## config.mk

```make
export PLATFORM = ihp-sg13g2
export DESIGN_NAME = car_step_sequencer_flat
export DESIGN_NICKNAME = d
export VERILOG_FILES = /design/src/rtl/car_step_sequencer_if.sv /design/src/rtl/car_step_sequencer.sv /design/src/flat_wrapper.sv
export SDC_FILE = /design/constraint.sdc
export NUM_CORES = 1
export LEC_CHECK = 0
export BUFFER_PORTS_ARGS = -buffer_cell sg13g2_buf_2
export CAP_MARGIN = 30
export CORE_ASPECT_RATIO = 0.5
export CORE_MARGIN = 20
export CORE_UTILIZATION = 55
export DETAILED_ROUTE_END_ITERATION = 8
export PLACE_DENSITY_LB_ADDON = 0.08
export SETUP_SLACK_MARGIN = 0.5
export SYNTH_ARGS = -nofsm -noshare
export SYNTH_HDL_FRONTEND = slang
export SYNTH_SLANG_ARGS = --single-unit
```

## constraint.sdc

```tcl
create_clock -name clk -period 3.65 [get_ports clk]
set_clock_uncertainty 0.05 [all_clocks]
set_input_delay 0.365 -clock clk [delete_from_list [all_inputs] [get_ports clk]]
set_output_delay 0.365 -clock clk [all_outputs]
set_load 0.005 [all_outputs]
```

## src/rtl/car_step_sequencer_if.sv

```systemverilog
// Evaluator handshake and car-state bundle for car_step_sequencer.
// The score field and its modport entries exist only when CAR_SCORE_EN is defined.
interface car_step_sequencer_if;
    logic        enable;
    logic [1:0]  move_result;
    logic        step;
    logic [5:0]  position;
    logic [1:0]  lives;
    logic        hit;
    logic        row_advance;
    logic        game_over;
`ifdef CAR_SCORE_EN
    logic [15:0] score;

    modport master (
        input  enable, move_result,
        output step, position, lives, hit, row_advance, game_over, score
    );
    modport slave (
        output enable, move_result,
        input  step, position, lives, hit, row_advance, game_over, score
    );
`else
    modport master (
        input  enable, move_result,
        output step, position, lives, hit, row_advance, game_over
    );
    modport slave (
        output enable, move_result,
        input  step, position, lives, hit, row_advance, game_over
    );
`endif
endinterface

```

## src/rtl/car_step_sequencer.sv

```systemverilog
// Game-step pacer and sole owner of the car's lane and lives for Car Dash V2.
// Define CAR_SCORE_EN to add the saturating 16-bit steps-survived score.
module car_step_sequencer #(
    parameter int STEP_DIV    = 50_000_000,
    parameter int RESULT_LAT  = 2,
    parameter int START_POS   = 2,
    parameter int START_LIVES = 3
) (
    input  logic                 clk,
    input  logic                 reset,
    car_step_sequencer_if.master bus
);

    localparam int CW = $clog2(STEP_DIV);
    localparam int LW = $clog2(RESULT_LAT + 2);

    // The strobe is registered, so the decision is taken one enabled cycle
    // early; the strobe cycle itself is the first WAIT cycle.
    localparam logic [CW-1:0] STEP_LAST = CW'(STEP_DIV - 2);
    localparam logic [LW-1:0] LAT_LAST  = LW'(RESULT_LAT);

    typedef enum logic [2:0] {
        S_IDLE,
        S_COUNT,
        S_WAIT,
        S_APPLY,
        S_OVER
    } state_t;

    state_t        state;
    logic [CW-1:0] count;
    logic [LW-1:0] lat;
    logic [1:0]    result_q;
    logic          step_q;
    logic          hit_q;
    logic          adv_q;
    logic          over_q;
    logic [5:0]    pos_q;
    logic [1:0]    lives_q;
`ifdef CAR_SCORE_EN
    logic [15:0]   score_q;
`endif

    always_ff @(posedge clk) begin
        if (reset) begin
            state    <= S_IDLE;
            count    <= '0;
            lat      <= '0;
            result_q <= '0;
            step_q   <= 1'b0;
            hit_q    <= 1'b0;
            adv_q    <= 1'b0;
            over_q   <= 1'b0;
            pos_q    <= 6'(START_POS);
            lives_q  <= 2'(START_LIVES);
`ifdef CAR_SCORE_EN
            score_q  <= '0;
`endif
        end else begin
            step_q <= 1'b0;
            hit_q  <= 1'b0;
            adv_q  <= 1'b0;
            case (state)
                S_IDLE: begin
                    if (bus.enable) begin
                        state <= S_COUNT;
                    end
                end
                S_COUNT: begin
                    if (bus.enable) begin
                        if (count == STEP_LAST) begin
                            count  <= '0;
                            lat    <= '0;
                            step_q <= 1'b1;
                            state  <= S_WAIT;
                        end else begin
                            count <= count + CW'(1);
                        end
                    end
                end
                // Runs regardless of enable so an issued step always lands.
                S_WAIT: begin
                    if (lat == LAT_LAST) begin
                        result_q <= bus.move_result;
                        state    <= S_APPLY;
                    end else begin
                        lat <= lat + LW'(1);
                    end
                end
                S_APPLY: begin
                    adv_q <= 1'b1;
                    state <= S_COUNT;
                    case (result_q)
                        2'b10: begin
                            if (pos_q < 6'd5) begin
                                pos_q <= pos_q + 6'd1;
                            end
                        end
                        2'b01: begin
                            if (pos_q != 6'd0) begin
                                pos_q <= pos_q - 6'd1;
                            end
                        end
                        2'b11: begin
                            hit_q   <= 1'b1;
                            lives_q <= lives_q - 2'd1;
                            if (lives_q == 2'd1) begin
                                over_q <= 1'b1;
                                state  <= S_OVER;
                            end
                        end
                        default: begin
                        end
                    endcase
`ifdef CAR_SCORE_EN
                    if (!((result_q == 2'b11) && (lives_q == 2'd1)) &&
                        (score_q != 16'hFFFF)) begin
                        score_q <= score_q + 16'd1;
                    end
`endif
                end
                S_OVER: begin
                end
                default: begin
                    state <= S_IDLE;
                end
            endcase
        end
    end

    assign bus.step        = step_q;
    assign bus.position    = pos_q;
    assign bus.lives       = lives_q;
    assign bus.hit         = hit_q;
    assign bus.row_advance = adv_q;
    assign bus.game_over   = over_q;
`ifdef CAR_SCORE_EN
    assign bus.score       = score_q;
`endif

endmodule
```

## src/flat_wrapper.sv

```systemverilog
// flat-port wrapper written by rule: the top's interface ports become plain ports
module car_step_sequencer_flat 
#(
    parameter int STEP_DIV    = 50_000_000,
    parameter int RESULT_LAT  = 2,
    parameter int START_POS   = 2,
    parameter int START_LIVES = 3
)
  (clk, reset, bus_enable, bus_move_result, bus_step, bus_position, bus_lives, bus_hit, bus_row_advance, bus_game_over);
  car_step_sequencer_if bus_i ();
  input  logic clk;
  input  logic reset;
  input wire logic [$bits(bus_i.enable)-1:0] bus_enable;
  input wire logic [$bits(bus_i.move_result)-1:0] bus_move_result;
  output wire logic [$bits(bus_i.step)-1:0] bus_step;
  output wire logic [$bits(bus_i.position)-1:0] bus_position;
  output wire logic [$bits(bus_i.lives)-1:0] bus_lives;
  output wire logic [$bits(bus_i.hit)-1:0] bus_hit;
  output wire logic [$bits(bus_i.row_advance)-1:0] bus_row_advance;
  output wire logic [$bits(bus_i.game_over)-1:0] bus_game_over;
  assign bus_i.enable = bus_enable;
  assign bus_i.move_result = bus_move_result;
  assign bus_step = bus_i.step;
  assign bus_position = bus_i.position;
  assign bus_lives = bus_i.lives;
  assign bus_hit = bus_i.hit;
  assign bus_row_advance = bus_i.row_advance;
  assign bus_game_over = bus_i.game_over;
  car_step_sequencer #(.STEP_DIV(STEP_DIV), .RESULT_LAT(RESULT_LAT), .START_POS(START_POS), .START_LIVES(START_LIVES)) u_core (.clk(clk), .reset(reset), .bus(bus_i));
endmodule
```

==> report_table.html, run 1 <==
<table>
<tr><th>Metric</th><th>Value</th></tr>
<tr><th colspan="2">Outcome</th></tr>
<tr><td>Status</td><td>finished, final reports clean</td></tr>
<tr><th colspan="2">Power</th></tr>
<tr><td>Pleak</td><td>150 nW</td></tr>
<tr><td>P per Cell Area</td><td>around 180 mW/mm²</td></tr>
<tr><td>Max IR drop VDD</td><td>approximately 2.8 mV</td></tr>
<tr><th colspan="2">Finish</th></tr>
<tr><td>ANT cells</td><td>0</td></tr>
<tr><td>Total area of sequential cells</td><td>between 0.002 and 0.0025 mm²</td></tr>
<tr><td>Area occupied by multi-input gates</td><td>0.00201 mm²</td></tr>
<tr><td>Commonest non-fill, non-tap cells in the layout</td><td>dfrbpq_1 (45), tiehi (45), nor2_1 (38)</td></tr>
<tr><td>Final Net Count</td><td>about 340</td></tr>
<tr><td>Final std cell area, no fill</td><td>0.00495 mm²</td></tr>
<tr><td>Layout filler cell count</td><td>358</td></tr>
<tr><td>Share of final-layout standard cells stronger than drive strength 1</td><td>a little under a tenth</td></tr>
<tr><td>Area grow syn2layout</td><td>14.1%</td></tr>
<tr><th colspan="2">Timing</th></tr>
<tr><td>Remaining max-slew budget at the tightest pin</td><td>83.6%</td></tr>
<tr><td>Final number of setup-violating endpoints</td><td>0</td></tr>
<tr><td>Share of the cycle needed by the critical path after routing</td><td>45.3%</td></tr>
<tr><td>Maximum achievable frequency</td><td>604 MHz</td></tr>
<tr><td>Setup repair after global routing missed its margin</td><td>no</td></tr>
<tr><td>Pins over their slew limit</td><td>0</td></tr>
<tr><td>Hold violation count in the final report</td><td>0</td></tr>
<tr><td>Total negative slack for setup checks</td><td>0 ns</td></tr>
<tr><td>Hold slack</td><td>0.234 ns</td></tr>
<tr><td>Period minus WS final</td><td>1.65 ns</td></tr>
<tr><td>Number of max-fanout violations in the final report</td><td>0</td></tr>
<tr><td>Worst-Margin Slew</td><td>0.410 ns</td></tr>
<tr><th colspan="2">Setup path</th></tr>
<tr><td>Critical Path Max Stage Delay</td><td>0.36 ns</td></tr>
<tr><td>Maximum fanout along the worst path</td><td>8</td></tr>
<tr><td>Cell type of the slowest stage on the worst timing path</td><td>nand4_1</td></tr>
<tr><td>List of cells traversed by the critical path</td><td>nand2b_2 -&gt; nor4_2 -&gt; nand4_1 -&gt; nand2_2 -&gt; buf_1 -&gt; nor2_1</td></tr>
<tr><td>Data arrival time of the critical path</td><td>1.71 ns</td></tr>
<tr><td>End of the worst register-to-register path</td><td>u_core.count[6]</td></tr>
<tr><td>CP Class</td><td>reg2reg</td></tr>
<tr><td>Critical path launch point type</td><td>flop</td></tr>
<tr><td>Setup crit end kind</td><td>flop</td></tr>
<tr><td>Length in cells of the worst reg-to-reg path</td><td>6</td></tr>
<tr><td>Critical register-to-register path startpoint</td><td>u_core.state[2]</td></tr>
<tr><td>Data required, critical path</td><td>around 3.7 ns</td></tr>
<tr><td>Reg-to-reg setup timing slack</td><td>2.00 ns</td></tr>
<tr><th colspan="2">Synthesis</th></tr>
<tr><td>Mean area per synthesized cell</td><td>16.7 µm²</td></tr>
<tr><td>Number of register bits inferred by synthesis</td><td>45</td></tr>
<tr><td>Library cells used by synthesis</td><td>33</td></tr>
<tr><td>Proportion of synthesized chip area in sequential cells</td><td>50.9%</td></tr>
<tr><td>Most instantiated flip-flop cell in the synthesis netlist</td><td>dfrbpq_1</td></tr>
<tr><td>Leading post-synthesis cells by cell area</td><td>dfrbpq_1 (51%), nor2_1 (6.4%), xor2_1 (4.4%)</td></tr>
<tr><td>Fraction of synthesized cell area taken by the top area cell type</td><td>50.9%</td></tr>
<tr><td>Count of synthesis-stage warnings from yosys</td><td>1</td></tr>
<tr><td>Area leader, netlist</td><td>dfrbpq_1</td></tr>
<tr><td>Netlist Area Pre-Place</td><td>0.00433 mm²</td></tr>
<tr><td>Synthesized instance count</td><td>about 260</td></tr>
<tr><th colspan="2">Die</th></tr>
<tr><td>Die width</td><td>166 µm</td></tr>
<tr><td>Area of the core</td><td>0.00710 mm²</td></tr>
<tr><td>Tap cell count</td><td>0</td></tr>
<tr><td>Count of boundary I/O pins</td><td>17</td></tr>
<tr><td>Number of standard-cell rows in the floorplan</td><td>15</td></tr>
<tr><td>Starting utilization of the core area</td><td>61.0%</td></tr>
<tr><td>Die Area</td><td>0.0170 mm²</td></tr>
<tr><td>Vert. Die Dim</td><td>103 µm</td></tr>
<tr><th colspan="2">Place</th></tr>
<tr><td>Cell area reported after detailed placement</td><td>0.00480 mm²</td></tr>
<tr><td>Last weighted congestion value of the routability-driven placer</td><td>0.453</td></tr>
<tr><td>Number of buffers inserted by port buffering</td><td>16</td></tr>
<tr><td>HPWL after DPL</td><td>around 5200 µm</td></tr>
<tr><th colspan="2">Clock tree</th></tr>
<tr><td>Total number of H-tree levels</td><td>3</td></tr>
<tr><td>Post-CTS clock slew at the launch and capture registers of the worst setup and hold paths</td><td>0.05 ns</td></tr>
<tr><td>CTS tree</td><td>built</td></tr>
<tr><td>Clock sink count</td><td>45</td></tr>
<tr><td>Number of buffers added for setup after CTS</td><td>0</td></tr>
<tr><td>CTS Root Cell</td><td>buf_4</td></tr>
<tr><td>Post-cts resize count</td><td>0</td></tr>
<tr><td>Num CTS Buffers</td><td>9</td></tr>
<tr><td>Maximum buffer depth of the clock tree</td><td>2</td></tr>
<tr><td>Worst-skew pair later-pin latency</td><td>0.23 ns</td></tr>
<tr><td>Hold Buf Count CTS</td><td>0</td></tr>
<tr><th colspan="2">Global routing</th></tr>
<tr><td>Global-route wire length before repair</td><td>between 10000 and 15000 µm</td></tr>
<tr><td>Vias in the first global route</td><td>around 2.0k</td></tr>
<tr><td>Maximum number of pins on one net before global-route repair</td><td>9</td></tr>
<tr><td>Tot GR Track Use</td><td>under 10%</td></tr>
<tr><td>Initial antenna violation count</td><td>0</td></tr>
<tr><td>Leftover overflow at the end of global routing</td><td>0</td></tr>
<tr><th colspan="2">Route</th></tr>
<tr><td>WL Metal2</td><td>3490 µm</td></tr>
<tr><td>First-pass detailed-route iteration total</td><td>6</td></tr>
<tr><td>Average routed wire per standard cell</td><td>19.8 µm</td></tr>
<tr><td>Metal4 layer wire length in the routed design</td><td>95 µm</td></tr>
<tr><td>Amount of wire on Metal3 after detailed routing</td><td>~3000 µm</td></tr>
<tr><td>Violation count after the first detailed-routing iteration</td><td>86</td></tr>
<tr><td>DR vias/cell</td><td>5.67</td></tr>
<tr><td>DRT Wirelength</td><td>6600 µm</td></tr>
<tr><td>Overall via count from detail_route</td><td>1895</td></tr>
<tr><td>Number of antenna-violating nets in the routed design</td><td>0</td></tr>
<tr><td># DRC</td><td>0</td></tr>
<tr><th colspan="2">Hold path</th></tr>
<tr><td>Worst Hold Path Cells</td><td>2</td></tr>
<tr><td>Hold Path End</td><td>u_core.bus.game_over</td></tr>
<tr><td>Hold_sp</td><td>u_core.bus.game_over</td></tr>
<tr><td>Tightest Hold Check Type</td><td>reg2reg</td></tr>
<tr><th colspan="2">Run</th></tr>
<tr><td>Max-cap violations</td><td>0</td></tr>
</table>
kinds of logic after synthesis:
kind of cell	share of synthesized area [%]
muxes	1.26
other	0.167
AOI/OAI and AO/OA	6.57
buffers and inverters	2.55
xor gates and xnor gates	8.37
DFF	50.9
and+or+nand+nor	30.2
sequential cells by signal, indices dropped and copies added (netlist names):
| name | flops |
|---|---|
| u_core.lat | 2 |
| u_core.bus.game_over | 1 |
| u_core.count | 26 |
| u_core.bus.position | 6 |
| u_core.result_q | 2 |
| u_core.bus.step | 1 |
| u_core.bus.hit | 1 |
| u_core.bus.row_advance | 1 |
| u_core.state | 3 |
| u_core.bus.lives | 2 |
per-stage QoR:
stage / util, % / setup slack (ns) / std cells / total power (W)
final: 69.7 / 2.00 / 334 / 0.000885
after global placement: 67.6 / 2.03 / 322 / 0.000694
after detailed placement: 67.6 / 1.95 / 322 / 0.000695
after CTS: 69.7 / 2.00 / 334 / 0.000892
after global routing: 69.7 / 1.83 / 334 / 0.000912
after floorplan: - / 2.37 / 303 / 0.000690
layer usage:
layer / vias to the layer above / part of all wire [%] / track usage (%)
Metal1: 1043 / - / -
Metal2: 823 / 53 / 13.4
Metal3: 29 / 46 / 9.49
Metal4: 0 / 1.4 / 0
Metal5: - / 0 / 0
cells in the mapped netlist, drive strengths merged (5+ instances only):
cell and n:
xnor2 12, xor2 13, nand2 19, a21oi 17, dfrbpq 45, nor3 13
nor2 39, nand4 16, nand3 19, and2 5, nand2b 6, buf 8
nor2b 7, o21ai 7, inv 6, nor4 8
worst max-delay path by stage:
stage,startpoint,to,slack [ns]
finish,u_core.state[2],u_core.count[6],2.00
global route,u_core.state[0],u_core.count[5],1.83
CTS,u_core.state[2],u_core.count[6],2.00
detailed placement,bus_enable,u_core.count[6],1.95
global placement,bus_enable,u_core.count[23],2.03
floorplan,u_core.count[0],u_core.count[15],2.37
critical path: cells and delay by family, from the launching register on:
kind / cells / cell delay, ns
buffers and inverters: 1 / 0.19
flip-flops: 1 / 0.22
AND/OR/NAND/NOR: 5 / 1.08
final cells by class:
class,count,area share [%]
flip-flops and latches,45,44.6
multi-input cells,199,40.7
tie cells,45,6.60
repair buffers,27,4.55
clock buffers,9,2.64
inverters,6,0.660
clock inverters,3,0.330
report_power, final:
part	switching, W	internal (W)	total [W]
Sequential	0.00000228	0.000663	0.000665
Combinational	0.0000166	0.00000567	0.0000223
Clock	0.000104	0.0000930	0.000197
(Power assumes the default switching activity.)
==> inputs of run 2 (changes only) <==
==> constraint.sdc (replaced) <==
create_clock -name clk -period 1.7 [get_ports clk]
set_clock_uncertainty 0.05 [all_clocks]
set_input_delay 0.17 -clock clk [delete_from_list [all_inputs] [get_ports clk]]
set_output_delay 0.17 -clock clk [all_outputs]
set_load 0.005 [all_outputs]
==> run 2 against run 1 <==
Critical path depth rose by 1; register-to-register slack worse by 1.6 ns; sequential power grew 120%; non-clock buffer count increased by 69.
==> report_table.html, run 2 (same netlist as run 1, synthesis figures left out) <==
<table>
<tr><th>Metric</th><th>Value</th></tr>
<tr><th colspan="2">Outcome</th></tr>
<tr><td>Status</td><td>finished, final reports clean</td></tr>
<tr><th colspan="2">Power</th></tr>
<tr><td>Net Sw Power</td><td>0.000294 W (+140%)</td></tr>
<tr><td>Internal power</td><td>0.00168 W (+120%)</td></tr>
<tr><td>Sw Share</td><td>14.9% (+0.99 points)</td></tr>
<tr><td>Part of the power in combinational logic</td><td>3.7% (+1.2 points)</td></tr>
<tr><td>Share of total power in sequential cells</td><td>72.6% (-2.6 points)</td></tr>
<tr><td>Clock power share</td><td>23.7% (+1.4 points)</td></tr>
<tr><td>Pleak</td><td>118 nW (-21%)</td></tr>
<tr><td>P per Cell Area</td><td>342 mW/mm² (+91%)</td></tr>
<tr><td>Max IR drop VDD</td><td>7.40 mV (+170%)</td></tr>
<tr><th colspan="2">Finish</th></tr>
<tr><td>Most flop-heavy register</td><td>u_core.count</td></tr>
<tr><td>ANT cells</td><td>0 (unchanged)</td></tr>
<tr><td>Final std cell area, no fill</td><td>0.00575 mm² (+16%)</td></tr>
<tr><td>End-of-flow core utilization</td><td>81.0% (+11 points)</td></tr>
<tr><td>Largest register FFs</td><td>26 (unchanged)</td></tr>
<tr><td>Most common cell after layout, fill and taps aside</td><td>buf_1</td></tr>
<tr><td>Commonest non-fill, non-tap cells in the layout</td><td>buf_1 (69), tiehi (45), nor2_1 (27), dfrbpq_1 (27), buf_2 (26)</td></tr>
<tr><td>Area grow syn2layout</td><td>32.7%</td></tr>
<tr><td>Final Net Count</td><td>407 (+20%)</td></tr>
<tr><td>Share of final-layout standard cells stronger than drive strength 1</td><td>22.9% (+13 points)</td></tr>
<tr><th colspan="2">Setup path</th></tr>
<tr><td>Maximum fanout along the worst path</td><td>6 (-2)</td></tr>
<tr><td>CP Class</td><td>reg2reg</td></tr>
<tr><td>Crit path capture</td><td>u_core.count[18]</td></tr>
<tr><td>Reg-to-reg setup timing slack</td><td>0.37 ns (-1.62 ns)</td></tr>
<tr><td>End of the worst register-to-register path</td><td>u_core.count[18]</td></tr>
<tr><td>Data required, critical path</td><td>1.76 ns (-1.95 ns)</td></tr>
<tr><td>Data arrival time of the critical path</td><td>1.39 ns (-0.32 ns)</td></tr>
<tr><td>Critical Path Start</td><td>u_core.count[5]</td></tr>
<tr><td>Critical register-to-register path startpoint</td><td>u_core.count[5]</td></tr>
<tr><td>Setup crit end kind</td><td>flop</td></tr>
<tr><td>Critical path launch point type</td><td>flop</td></tr>
<tr><td>Length in cells of the worst reg-to-reg path</td><td>7 (+1)</td></tr>
<tr><th colspan="2">Clock tree</th></tr>
<tr><td>CTS Root Cell</td><td>buf_4</td></tr>
<tr><td>Num CTS Buffers</td><td>9 (unchanged)</td></tr>
<tr><td>Worst-skew pair later-pin latency</td><td>0.23 ns (about the same)</td></tr>
<tr><td>Clock sink count</td><td>45 (unchanged)</td></tr>
<tr><td>Hold Buf Count CTS</td><td>0 (unchanged)</td></tr>
<tr><td>Total number of H-tree levels</td><td>3 (unchanged)</td></tr>
<tr><td>Maximum buffer depth of the clock tree</td><td>2 (unchanged)</td></tr>
<tr><td>Post-CTS clock slew at the launch and capture registers of the worst setup and hold paths</td><td>0.05 ns (about the same)</td></tr>
<tr><td>CTS tree</td><td>built</td></tr>
<tr><th colspan="2">Timing</th></tr>
<tr><td>Setup repair after global routing missed its margin</td><td>yes</td></tr>
<tr><td>Number of max-fanout violations in the final report</td><td>0 (unchanged)</td></tr>
<tr><td>Final number of setup-violating endpoints</td><td>0 (unchanged)</td></tr>
<tr><td>Pins over their slew limit</td><td>0 (unchanged)</td></tr>
<tr><td>Hold violation count in the final report</td><td>0 (unchanged)</td></tr>
<tr><td>Worst-Margin Slew</td><td>0.215 ns (-0.196 ns)</td></tr>
<tr><td>Minimum setup slack in the final design</td><td>0.371 ns (-1.62 ns)</td></tr>
<tr><td>Period minus WS final</td><td>1.33 ns (-0.326 ns)</td></tr>
<tr><td>Share of the cycle needed by the critical path after routing</td><td>78.2% (+33 points)</td></tr>
<tr><td>Remaining max-slew budget at the tightest pin</td><td>91.4% (+7.8 points)</td></tr>
<tr><td>Maximum achievable frequency</td><td>753 MHz (+25%)</td></tr>
<tr><td>Total negative slack for setup checks</td><td>0 ns (unchanged)</td></tr>
<tr><th colspan="2">Place</th></tr>
<tr><td>Number of buffers inserted by port buffering</td><td>16 (unchanged)</td></tr>
<tr><td>HPWL after DPL</td><td>5280 µm (+2.5%)</td></tr>
<tr><td>Last weighted congestion value of the routability-driven placer</td><td>0.453 (unchanged)</td></tr>
<tr><td>Post-placement worst setup slack</td><td>0.247 ns (-1.70 ns)</td></tr>
<tr><td>Cell area reported after detailed placement</td><td>0.00485 mm² (+0.98%)</td></tr>
<tr><th colspan="2">Route</th></tr>
<tr><td>Average routed wire per standard cell</td><td>22.2 µm (+13%)</td></tr>
<tr><td># DRC</td><td>0 (unchanged)</td></tr>
<tr><td>DRT Wirelength</td><td>9050 µm (+37%)</td></tr>
<tr><td>DR vias/cell</td><td>5.76 (+1.5%)</td></tr>
<tr><td>First-pass detailed-route iteration total</td><td>5 (-1)</td></tr>
<tr><td>Violation count after the first detailed-routing iteration</td><td>202 (+130%)</td></tr>
<tr><td>Number of antenna-violating nets in the routed design</td><td>0 (unchanged)</td></tr>
<tr><td>Overall via count from detail_route</td><td>2344 (+24%)</td></tr>
<tr><th colspan="2">Global routing</th></tr>
<tr><td>Initial antenna violation count</td><td>0 (unchanged)</td></tr>
<tr><td>Leftover overflow at the end of global routing</td><td>0 (unchanged)</td></tr>
<tr><td>Maximum number of pins on one net before global-route repair</td><td>9 (unchanged)</td></tr>
<tr><td>Global-route wire length before repair</td><td>13100 µm (+15%)</td></tr>
<tr><td>Tot GR Track Use</td><td>6.59% (+0.96 points)</td></tr>
<tr><td>Vias in the first global route</td><td>2177 (+9.4%)</td></tr>
<tr><th colspan="2">Die</th></tr>
<tr><td>Area of the core</td><td>0.00710 mm² (unchanged)</td></tr>
<tr><td>Count of boundary I/O pins</td><td>17 (unchanged)</td></tr>
<tr><td>Starting utilization of the core area</td><td>61.0% (unchanged)</td></tr>
<tr><td>Number of standard-cell rows in the floorplan</td><td>15 (unchanged)</td></tr>
<tr><td>Tap cell count</td><td>0 (unchanged)</td></tr>
<tr><td>Die width</td><td>166 µm (unchanged)</td></tr>
<tr><td>Vert. Die Dim</td><td>103 µm (unchanged)</td></tr>
<tr><td>Die Area</td><td>0.0170 mm² (unchanged)</td></tr>
<tr><th colspan="2">Run</th></tr>
<tr><td>Max-cap violations</td><td>0 (unchanged)</td></tr>
<tr><th colspan="2">Hold path</th></tr>
<tr><td>Tightest Hold Check Type</td><td>in2reg</td></tr>
</table>
[run 2: changes by cell type in the layout (fill, tap and decap cells not counted), moves of 10 or more]
cell | previous run | this run
buf_1 | 11 | 69
dfrbpq_1 | 45 | 27
dfrbpq_2 | 0 | 18
nor2_1 | 38 | 27
nor2_2 | 1 | 12
buf_2 | 16 | 26
[run 2: metal layers]
layer,global-route usage (%),vias to the layer above,routed length [µm]
Metal5,0,-,26
Metal4,0.105,3,661
Metal3,10.9,106,3770
Metal2,15.9,1041,4590
Metal1,-,1194,-
[run 2: per-stage QoR]
step	hold WS (ns)	instances	power [W]
6_report	0.0641	407	0.00197
5_1_grt	0.0439	407	0.00203
4_1_cts	0.0518	380	0.00196
3_5_place_dp	0.229	328	0.00149
3_3_place_gp	0.224	328	0.00149
2_1_floorplan	0.217	303	0.00148
[run 2: worst min-delay path by stage]
stage                                 from                endpoint  cells past startpoint
floorplan           u_core.bus.position[5]  u_core.bus.position[5]                      2
global placement    u_core.bus.position[5]  u_core.bus.position[5]                      2
detailed placement  u_core.bus.position[5]  u_core.bus.position[5]                      2
CTS                     bus_move_result[1]      u_core.result_q[1]                      3
global route            bus_move_result[0]      u_core.result_q[0]                      3
finish                  bus_move_result[1]      u_core.result_q[1]                      3
[run 2: power groups by stage]
stage / Sequential [W] / Clock [W] / Combinational [W]
after global routing: 0.00143 / 0.000527 / 0.0000795
after floorplan: 0.00145 / 0 / 0.0000359
after CTS: 0.00143 / 0.000483 / 0.0000535
after detailed placement: 0.00145 / 0 / 0.0000471
after global placement: 0.00145 / 0 / 0.0000454
final: 0.00143 / 0.000467 / 0.0000723
[run 2: critical path, stage by stage (launching register included)]
cell and delay, ns:
dfrbpq_2 0.20, nand4_1 0.22, nor2_2 0.21, buf_1 0.13, buf_2 0.09, nand4_1 0.12, xor2_1 0.13, nor2_1 0.06
[run 2: timing repair]
| item | 4_1_cts | 5_1_grt |
|---|---|---|
| pin swaps | 17 | 38 |
| setup buffers | 36 | 27 |
| endpoints found under the setup margin | 32 | 39 |
| cloned | 0 | 0 |
| resized for setup | 23 | 36 |
[run 2: cell type report]
class	instances	area [µm²]
Clock buffer	13	160
Fill cell	279	1350
Inverter	6	32.7
Tie cell	45	327
Clock inverter	3	16.3
Timing Repair Buffer	96	807
Multi-Input combinational cell	199	2170
Sequential cell	45	2240
